### src/rtl/wam_pkg.sv
// Shared keypad constants and key-code helpers.
package wam_pkg;

  localparam int KEY_W     = 4;
  localparam int COORD_MAX = 2;

  typedef struct packed {
    logic [1:0] col;
    logic [1:0] row;
  } key_fields_t;

  function automatic key_fields_t split_key(input logic [KEY_W-1:0] k);
    return key_fields_t'(k);
  endfunction

endpackage

### src/rtl/keypress_queue_if.sv
// Event stream handshake: head-of-queue key code with valid/ready.
interface keypress_queue_if;
  import wam_pkg::*;

  logic             evt_valid;
  logic [KEY_W-1:0] evt_key;
  logic             evt_ready;

  modport master (output evt_valid, output evt_key, input evt_ready);
  modport slave  (input evt_valid, input evt_key, output evt_ready);

endinterface

### src/rtl/sync_fifo.sv
// First-word-fall-through FIFO with flush; a push while full only lands if a pop frees a slot.
module sync_fifo #(
  parameter int WIDTH = 4,
  parameter int DEPTH = 4
) (
  input  logic                   clk,
  input  logic                   reset,
  input  logic                   flush_i,
  input  logic                   push_i,
  input  logic [WIDTH-1:0]       wr_data_i,
  input  logic                   pop_i,
  output logic [WIDTH-1:0]       rd_data_o,
  output logic [$clog2(DEPTH):0] count_o,
  output logic                   full_o,
  output logic                   empty_o
);

  localparam int AW = $clog2(DEPTH);
  localparam int CW = AW + 1;

  logic [WIDTH-1:0] mem_q [DEPTH];
  logic [AW-1:0]    wr_ptr_q, wr_ptr_d;
  logic [AW-1:0]    rd_ptr_q, rd_ptr_d;
  logic [CW-1:0]    count_q, count_d;
  logic             do_push, do_pop;

  assign empty_o = (count_q == '0);
  assign full_o  = (count_q == CW'(DEPTH));
  assign do_pop  = pop_i && !empty_o;
  assign do_push = push_i && (!full_o || do_pop);

  always_comb begin
    wr_ptr_d = wr_ptr_q;
    rd_ptr_d = rd_ptr_q;
    count_d  = count_q;
    if (flush_i) begin
      wr_ptr_d = '0;
      rd_ptr_d = '0;
      count_d  = '0;
    end else begin
      // Power-of-two depth lets the pointers wrap by plain overflow.
      if (do_push) wr_ptr_d = wr_ptr_q + AW'(1);
      if (do_pop)  rd_ptr_d = rd_ptr_q + AW'(1);
      if (do_push && !do_pop)      count_d = count_q + CW'(1);
      else if (do_pop && !do_push) count_d = count_q - CW'(1);
    end
  end

  always_ff @(posedge clk) begin
    if (reset) begin
      wr_ptr_q <= '0;
      rd_ptr_q <= '0;
      count_q  <= '0;
    end else begin
      wr_ptr_q <= wr_ptr_d;
      rd_ptr_q <= rd_ptr_d;
      count_q  <= count_d;
    end
  end

  always_ff @(posedge clk) begin
    if (do_push && !flush_i) mem_q[wr_ptr_q] <= wr_data_i;
  end

  assign rd_data_o = empty_o ? '0 : mem_q[rd_ptr_q];
  assign count_o   = count_q;

endmodule

### src/rtl/keypress_queue.sv
// Synchronizes keypad key/valid, raises one event per new press or key change, and queues legal events.
module keypress_queue
  import wam_pkg::*;
#(
  parameter int DEPTH     = 4,
  parameter int COORD_MAX = wam_pkg::COORD_MAX
) (
  input  logic                   clk,
  input  logic                   reset,
  input  logic                   valid_key,
  input  logic [KEY_W-1:0]       key,
  input  logic                   flush,
  keypress_queue_if.master       evt,
  output logic [$clog2(DEPTH):0] count,
  output logic                   overflow,
  output logic                   bad_key
);

  typedef enum logic {IDLE, HELD} trk_state_e;

  localparam logic [1:0] CMAX = 2'(COORD_MAX);

  logic             valid_s1_q, valid_s2_q;
  logic [KEY_W-1:0] key_s1_q, key_s2_q;
  trk_state_e       state_q, state_d;
  logic [KEY_W-1:0] last_key_q, last_key_d;
  logic             overflow_q, overflow_d;
  logic             bad_key_q, bad_key_d;
  logic             raise, key_legal, push_req, pop_fire;
  logic             fifo_full, fifo_empty;
  key_fields_t      fields;

  always_ff @(posedge clk) begin
    if (reset) begin
      valid_s1_q <= 1'b0;
      valid_s2_q <= 1'b0;
      key_s1_q   <= '0;
      key_s2_q   <= '0;
    end else begin
      valid_s1_q <= valid_key;
      valid_s2_q <= valid_s1_q;
      key_s1_q   <= key;
      key_s2_q   <= key_s1_q;
    end
  end

  // Latch on every raised event, legal or not, so a held illegal key is reported once.
  always_comb begin
    state_d    = state_q;
    last_key_d = last_key_q;
    raise      = 1'b0;
    case (state_q)
      IDLE: begin
        if (valid_s2_q) begin
          state_d = HELD;
          raise   = 1'b1;
        end
      end
      HELD: begin
        if (!valid_s2_q)                   state_d = IDLE;
        else if (key_s2_q != last_key_q)   raise   = 1'b1;
      end
      default: state_d = IDLE;
    endcase
    if (raise) last_key_d = key_s2_q;
  end

  always_ff @(posedge clk) begin
    if (reset) begin
      state_q    <= IDLE;
      last_key_q <= '0;
    end else begin
      state_q    <= state_d;
      last_key_q <= last_key_d;
    end
  end

  assign fields    = split_key(key_s2_q);
  assign key_legal = (fields.col <= CMAX) && (fields.row <= CMAX);
  assign push_req  = raise && key_legal && !flush;
  assign pop_fire  = evt.evt_ready && !fifo_empty;

  always_comb begin
    overflow_d = overflow_q;
    bad_key_d  = bad_key_q;
    if (flush) begin
      overflow_d = 1'b0;
      bad_key_d  = 1'b0;
    end else begin
      if (push_req && fifo_full && !pop_fire) overflow_d = 1'b1;
      if (raise && !key_legal)                bad_key_d  = 1'b1;
    end
  end

  always_ff @(posedge clk) begin
    if (reset) begin
      overflow_q <= 1'b0;
      bad_key_q  <= 1'b0;
    end else begin
      overflow_q <= overflow_d;
      bad_key_q  <= bad_key_d;
    end
  end

  sync_fifo #(
    .WIDTH(KEY_W),
    .DEPTH(DEPTH)
  ) u_fifo (
    .clk      (clk),
    .reset    (reset),
    .flush_i  (flush),
    .push_i   (push_req),
    .wr_data_i(key_s2_q),
    .pop_i    (evt.evt_ready),
    .rd_data_o(evt.evt_key),
    .count_o  (count),
    .full_o   (fifo_full),
    .empty_o  (fifo_empty)
  );

  assign evt.evt_valid = !fifo_empty;
  assign overflow      = overflow_q;
  assign bad_key       = bad_key_q;

endmodule

### src/flat_wrapper.sv
// flat-port wrapper written by rule: the top's interface ports become plain ports
module keypress_queue_flat import wam_pkg::*;
#(
  parameter int DEPTH     = 4,
  parameter int COORD_MAX = wam_pkg::COORD_MAX
)
  (clk, reset, valid_key, key, flush, count, overflow, bad_key, evt_evt_valid, evt_evt_key, evt_evt_ready);
  keypress_queue_if evt_i ();
  input  logic clk;
  input  logic reset;
  input  logic valid_key;
  input  logic [KEY_W-1:0] key;
  input  logic flush;
  output logic [$clog2(DEPTH):0] count;
  output logic overflow;
  output logic bad_key;
  output wire logic [$bits(evt_i.evt_valid)-1:0] evt_evt_valid;
  output wire logic [$bits(evt_i.evt_key)-1:0] evt_evt_key;
  input wire logic [$bits(evt_i.evt_ready)-1:0] evt_evt_ready;
  assign evt_evt_valid = evt_i.evt_valid;
  assign evt_evt_key = evt_i.evt_key;
  assign evt_i.evt_ready = evt_evt_ready;
  keypress_queue #(.DEPTH(DEPTH), .COORD_MAX(COORD_MAX)) u_core (.clk(clk), .reset(reset), .valid_key(valid_key), .key(key), .flush(flush), .evt(evt_i), .count(count), .overflow(overflow), .bad_key(bad_key));
endmodule
### config.mk
export PLATFORM = ihp-sg13g2
export DESIGN_NAME = keypress_queue_flat
export DESIGN_NICKNAME = d
export VERILOG_FILES = /design/src/rtl/wam_pkg.sv /design/src/rtl/keypress_queue_if.sv /design/src/rtl/sync_fifo.sv /design/src/rtl/keypress_queue.sv /design/src/flat_wrapper.sv
export SDC_FILE = /design/constraint.sdc
export NUM_CORES = 1
export LEC_CHECK = 0
export BUFFER_PORTS_ARGS = -buffer_cell sg13g2_buf_2
export CORE_ASPECT_RATIO = 0.8
export CORE_UTILIZATION = 50
export CTS_CLUSTER_SIZE = 8
export DETAILED_ROUTE_END_ITERATION = 16
export PLACE_DENSITY = 0.71
export RECOVER_POWER = 100
export SLEW_MARGIN = 10
export SYNTH_ARGS = -nofsm -noshare
export SYNTH_HDL_FRONTEND = slang
export SYNTH_SLANG_ARGS = --single-unit
export TNS_END_PERCENT = 50
### constraint.sdc
create_clock -name clk -period 1.6 [get_ports clk]
set_input_delay 0.24 -clock clk [delete_from_list [all_inputs] [get_ports clk]]
set_output_delay 0.24 -clock clk [all_outputs]
set_load 0.005 [all_outputs]
==> flow_summary.ini, run 1 <==
[sta]
relSlewSlack = 0.8341
fin_ws_ps = 146.3
hold_viol = 0
timing.fmax_ghz = 0.6879
setup_viol = 0
hold_slack_ps = 162.4
finalCritPeriodShare = 0.9086
slew_violations = 0
tightest_slew_ps = 415.9
fin_crit_ps = 1454
fanout_violations = 0
skew_ps = 6.205
rsz0062_at_grt = no

[power_and_ir_drop]
p_per_area_nw_per_um2 = 487.0
vdd_drop_max_mv = 3.177
power.leakage_nw = 176.6

[synth]
yosys.area.top_type = dfrbpq_1
synth.most_common_cell = dfrbpq_1
synth_top_area_frac = 0.5953
synth-seq-cells = 42
yosysUniqueCellTypes = 29
synthTopCellsByArea = dfrbpq_1, mux2_1, nor2b_1, mux4_1, a21oi_1
synth_commonest_cells = dfrbpq_1, nor2b_1, mux2_1
yosysWarnings = 1
yosysSeqAreaShare = 0.5953
synth_cells = 164
synth_flop_cell = dfrbpq_1
synthesis.area_sq_um = 3456
avgSynthCellArea_sq_um = 21.08

[clocking]
postCtsHoldBufs = 0
cts_tree = done
cts-root-buf = buf_4
clk_path_buf_depth = 2
numCtsBuffers = 9
clk_latency_ps = 230
path_clk_slew_ps = 40
cts.sinks = 42
htreeDepth = 3

[final_layout]
fill_cells = 347
antenna_cells = 0
finalNonFillerCells = 240
fin_area_sq_um = 4081
nets = 245
syn2layout_area_growth_pct = 18.06
drive_gt1_frac = 0.09167

[routing]
antenna_left = 0
drc_errors = 0
finalWirelength_um = 4888
viasPerCell = 5.438
drtPass1Iterations = 4
topRoutingLayerUsed = Metal4
wl_per_cell_um = 20.37
wl_metal4_um = 140
wl_metal2_um = 2603
drtIter0Drc = 54
metal3_length_um = 2144
dr_total_vias = 1305

[floorplanning]
num_tap_cells = 0
dieArea_sq_um = 13990
die_h_um = 109.4
rows = 19
die_w_um = 128.0
initial_core_util = 0.5195
fp.coreArea_sq_um = 6653
io_pins = 19

[setup_path]
crit_end = u_core.u_fifo.mem_q[2][0]
worstPathArrival_ps = 1560
crit_family = simple AND/OR/NAND/NOR gates
cp_slowest_stage_delay_ps = 340
slowest_stage = a221oi_1
timing.rr.start = u_core.fields[3]
crit_fanout = 7
crit_path_cell_trace = xnor2_1 > and3_2 > a221oi_1 > nand3_1 > mux2_1
rrSetupSlack_ps = 150
worstSetupPathType = register to register
crit_buf_inv = 0
r2r_cells = 5
cp_num_cells = 5
cp-start-kind = register
r2r-end = u_core.u_fifo.mem_q[2][0]
required_ps = 1710
critPathLaunch = u_core.fields[3]
end_kind = register

[global_routing]
grt_max_degree = 9
grtUsageTotal = 0.05449
grt_pass1_vias = 1362
grt_overflow = 0
grt_pass1_wl_um = 8344
antenna_found_initial = 0

[place]
placed_cell_area_sq_um = 3910
place_inst = 222
dpl_worst_slack_ps = -14.06
hpwl_um = 3842
io_buffer_count = 18
globalplace.congestion = 0.4754

[run_status]
status = completed

[flow_run]
cap_violations = 0

[hold_path]
hp-class = input pin to register
## power breakdown
group	internal (mW)	total [mW]	switching, mW
logic	0.0417	0.0774	0.0357
registers	1.45	1.46	0.0121
clock network	0.218	0.448	0.231
total	1.71	1.99	0.278
## per-stage QoR
stage                     utilization  setup TNS, ps  power, mW
after floorplan                     -              0      1.535
after global routing           0.6133              0      2.060
after CTS                      0.6144              0      2.000
final                          0.6133              0      1.987
after detailed placement       0.5877         -14.06      1.554
after global placement         0.5877              0      1.553
## cells by family (layout without fill, tap and decap cells)
logic type	after synthesis	after routing	synth area share
mux	20	20	0.1286
compound gates	21	21	0.06350
xor+xnor	7	7	0.02940
flops	42	42	0.5953
other cells	1	42	0.002100
simple gates	61	61	0.1591
buf+inv	12	47	0.02205
## flip-flops by register name (all words and copies together), names as in the netlist, named ones only
signal,cells
u_core.u_fifo.wr_ptr_q,2
u_core.u_fifo.rd_ptr_q,2
u_core.last_key_q,4
u_core.valid_s2_q,1
u_core.valid_s1_q,1
u_core.fields,4
u_core.overflow,1
u_core.u_fifo.count_o,3
u_core.key_s1_q,4
u_core.u_fifo.mem_q,16
u_core.bad_key,1
u_core.state_q,1
## worst min path at each step
stage,start,end,slack (ps),cells past startpoint
6_report,valid_key,u_core.valid_s1_q,160,2
5_1_grt,key[3],u_core.key_s1_q[3],140,2
4_1_cts,valid_key,u_core.valid_s1_q,150,2
3_5_place_dp,u_core.key_s1_q[3],u_core.fields[3],250,1
3_3_place_gp,u_core.key_s1_q[1],u_core.fields[1],250,1
2_1_floorplan,u_core.key_s1_q[0],u_core.fields[0],250,1
## layout make-up
| cell class | count | area [sq um] | share of cell area |
|---|---|---|---|
| clock buffers | 9 | 130.6 | 0.03201 |
| clock inverters | 6 | 32.66 | 0.008004 |
| inverters | 6 | 32.66 | 0.008004 |
| multi-input cells | 109 | 1315 | 0.3224 |
| flip-flops and latches | 42 | 2063 | 0.5056 |
| tie cells | 42 | 304.8 | 0.07470 |
| repair buffers | 26 | 201.4 | 0.04936 |
## routing by layer
metal   up-vias  GRT usage
Metal2      565     0.1321
Metal1      712          -
Metal5        -          0
Metal3       28    0.08845
Metal4        0   0.001644
## repair_timing
item,in CTS,in global routing
setup buffers,1,2
pin swaps,1,3
gates resized for setup,0,3
endpoints found under the setup margin,4,12
## cell usage in the layout (no fill, tap or decap), drive strengths merged
| cell | n |
|---|---|
| nand2 | 9 |
| tiehi | 42 |
| nor4 | 1 |
| mux4 | 4 |
| dfrbpq | 42 |
| o21ai | 3 |
| nor2 | 8 |
| and3 | 2 |
| and2 | 3 |
| mux2 | 16 |
| a22oi | 2 |
| or2 | 1 |
| buf | 35 |
| a21oi | 10 |
| inv | 12 |
| nand3b | 2 |
| nand4 | 2 |
| nor3 | 1 |
| a21o | 4 |
| xnor2 | 6 |
| nor2b | 19 |
| nand3 | 7 |
| and4 | 1 |
| nand2b | 5 |
| a221oi | 2 |
| xor2 | 1 |
Power figures use the tool's default switching activity.
==> run 2: changes to the inputs <==
- SLEW_MARGIN: 10 -> 20
- clock period: 1.6 -> 1.4 ns (I/O delays scaled with it)
==> flow_summary.ini, run 2 (same netlist as run 1, synthesis figures left out) <==
[run_status]
status = completed

[place]
io_buffer_count = 18
placed_cell_area_sq_um = 3997
hpwl_um = 4114
globalplace.congestion = 0.4745
dpl_worst_slack_ps = 18.57
place_inst = 234

[sta]
hold_slack_ps = 133.3
slew_violations = 0
setup_viol = 0
hold_viol = 0
finalCritPeriodShare = 0.8990
skew_ps = 4.962
tightest_slew_ps = 203.4
fin_ws_ps = 141.4
rsz0062_at_grt = yes
fin_crit_ps = 1259
timing.fmax_ghz = 0.7946
relSlewSlack = 0.9189
fanout_violations = 0

[global_routing]
grt_overflow = 0
antenna_found_initial = 0
grt_pass1_wl_um = 8589
grtUsageTotal = 0.05676
grt_max_degree = 9
grt_pass1_vias = 1423

[setup_path]
timing.rr.start = u_core.fields[0]
crit_path_cell_trace = xnor2_1 > and2_2 > a221oi_1 > buf_2 > nand3_1 > buf_1 > mux2_1
r2r_cells = 7
rrSetupSlack_ps = 140
crit_fanout = 6
end_kind = register
crit_end = u_core.u_fifo.mem_q[3][1]
crit_family = buffers and inverters
cp_slowest_stage_delay_ps = 210
r2r-end = u_core.u_fifo.mem_q[3][1]
critPathLaunch = u_core.fields[0]
slowest_stage = dfrbpq_1
worstSetupPathType = register to register
worstPathArrival_ps = 1370
required_ps = 1510
cp-start-kind = register
cp_num_cells = 7
crit_buf_inv = 2

[final_layout]
nets = 256
final_cell_mix = dfrbpq_1, tiehi, buf_1
finalNonFillerCells = 251
largest_register_ffs = 16
top_register = u_core.u_fifo.mem_q
antenna_cells = 0
fin_util = 0.6272
drive_gt1_frac = 0.09163
fin_area_sq_um = 4173
syn2layout_area_growth_pct = 20.73

[power_and_ir_drop]
power.leakage_nw = 169.7
p_per_area_nw_per_um2 = 545.2
vdd_drop_max_mv = 8.641

[clocking]
cts-root-buf = buf_4
clk_latency_ps = 230
clk_path_buf_depth = 2
numCtsBuffers = 9
cts.sinks = 42
htreeDepth = 3
path_clk_slew_ps = 50
cts_tree = done
postCtsHoldBufs = 0

[floorplanning]
rows = 19
io_pins = 19
dieArea_sq_um = 13990
fp.coreArea_sq_um = 6653
num_tap_cells = 0
initial_core_util = 0.5195
die_w_um = 128.0
die_h_um = 109.4

[routing]
finalWirelength_um = 5199
drc_errors = 0
drtPass1Iterations = 4
wl_per_cell_um = 20.71
drtIter0Drc = 87
dr_total_vias = 1317
viasPerCell = 5.247
antenna_left = 0

[flow_run]
cap_violations = 0

[hold_path]
hp-class = input pin to register
==> run 2: changes by cell type in the layout (fill, tap and decap cells not counted), sizes merged <==
cell  before  now
buf       35   46
==> run 2: worst min path at each step <==
| stage | startpoint | slack [ps] | cells after the start | to |
|---|---|---|---|---|
| after floorplan | u_core.key_s1_q[0] | 250 | 1 | u_core.fields[0] |
| after global placement | u_core.valid_s1_q | 250 | 1 | u_core.valid_s2_q |
| after detailed placement | u_core.valid_s1_q | 250 | 1 | u_core.valid_s2_q |
| after CTS | key[0] | 120 | 2 | u_core.key_s1_q[0] |
| after global routing | key[0] | 100 | 2 | u_core.key_s1_q[0] |
| final | key[1] | 130 | 2 | u_core.key_s1_q[1] |
==> run 2: layout make-up <==
class                      count  area (sq um)
clock buffer                   9         130.6
timing repair buffer          37         292.1
multi-input combinational    109          1323
sequential                    42          2058
tie                           42         304.8
inverter                       6         32.66
clock inverter                 6         32.66
fill                         348          2480
==> run 2: worst reg2reg max path, stage by stage (launching register included) <==
cell and delay [ps]:
dfrbpq_1 210, xnor2_1 130, and2_2 130, a221oi_1 140, buf_2 140, nand3_1 90
buf_1 140, mux2_1 160
==> run 2: power by group <==
| part | internal (mW) | switching (mW) | total [mW] |
|---|---|---|---|
| Sequential | 1.65 | 0.0101 | 1.66 |
| Combinational | 0.0504 | 0.0473 | 0.0978 |
| Clock | 0.249 | 0.264 | 0.513 |
==> run 2: timing repair <==
action | 4_1_cts | 5_1_grt
cloned | 0 | 0
pin swaps | 2 | 2
hold endpoints to repair | 0 | 0
setup buffers | 0 | 2
resized for setup | 1 | 2
setup endpoints to repair | 3 | 17
==> run 2: per-layer routing <==
| layer | wire, um | vias up | GRT usage |
|---|---|---|---|
| Metal1 | - | 731 | - |
| Metal2 | 2947 | 573 | 0.1466 |
| Metal3 | 2181 | 13 | 0.08637 |
| Metal4 | 70 | 0 | 0 |
| Metal5 | 0 | - | 0 |
==> run 2: metrics by stage <==
step | setup TNS (ps) | power, mW
2_1_floorplan | 0 | 1.754
3_3_place_gp | 0 | 1.777
3_5_place_dp | 0 | 1.781
4_1_cts | 0 | 2.292
5_1_grt | -0.2842 | 2.353
6_report | 0 | 2.275
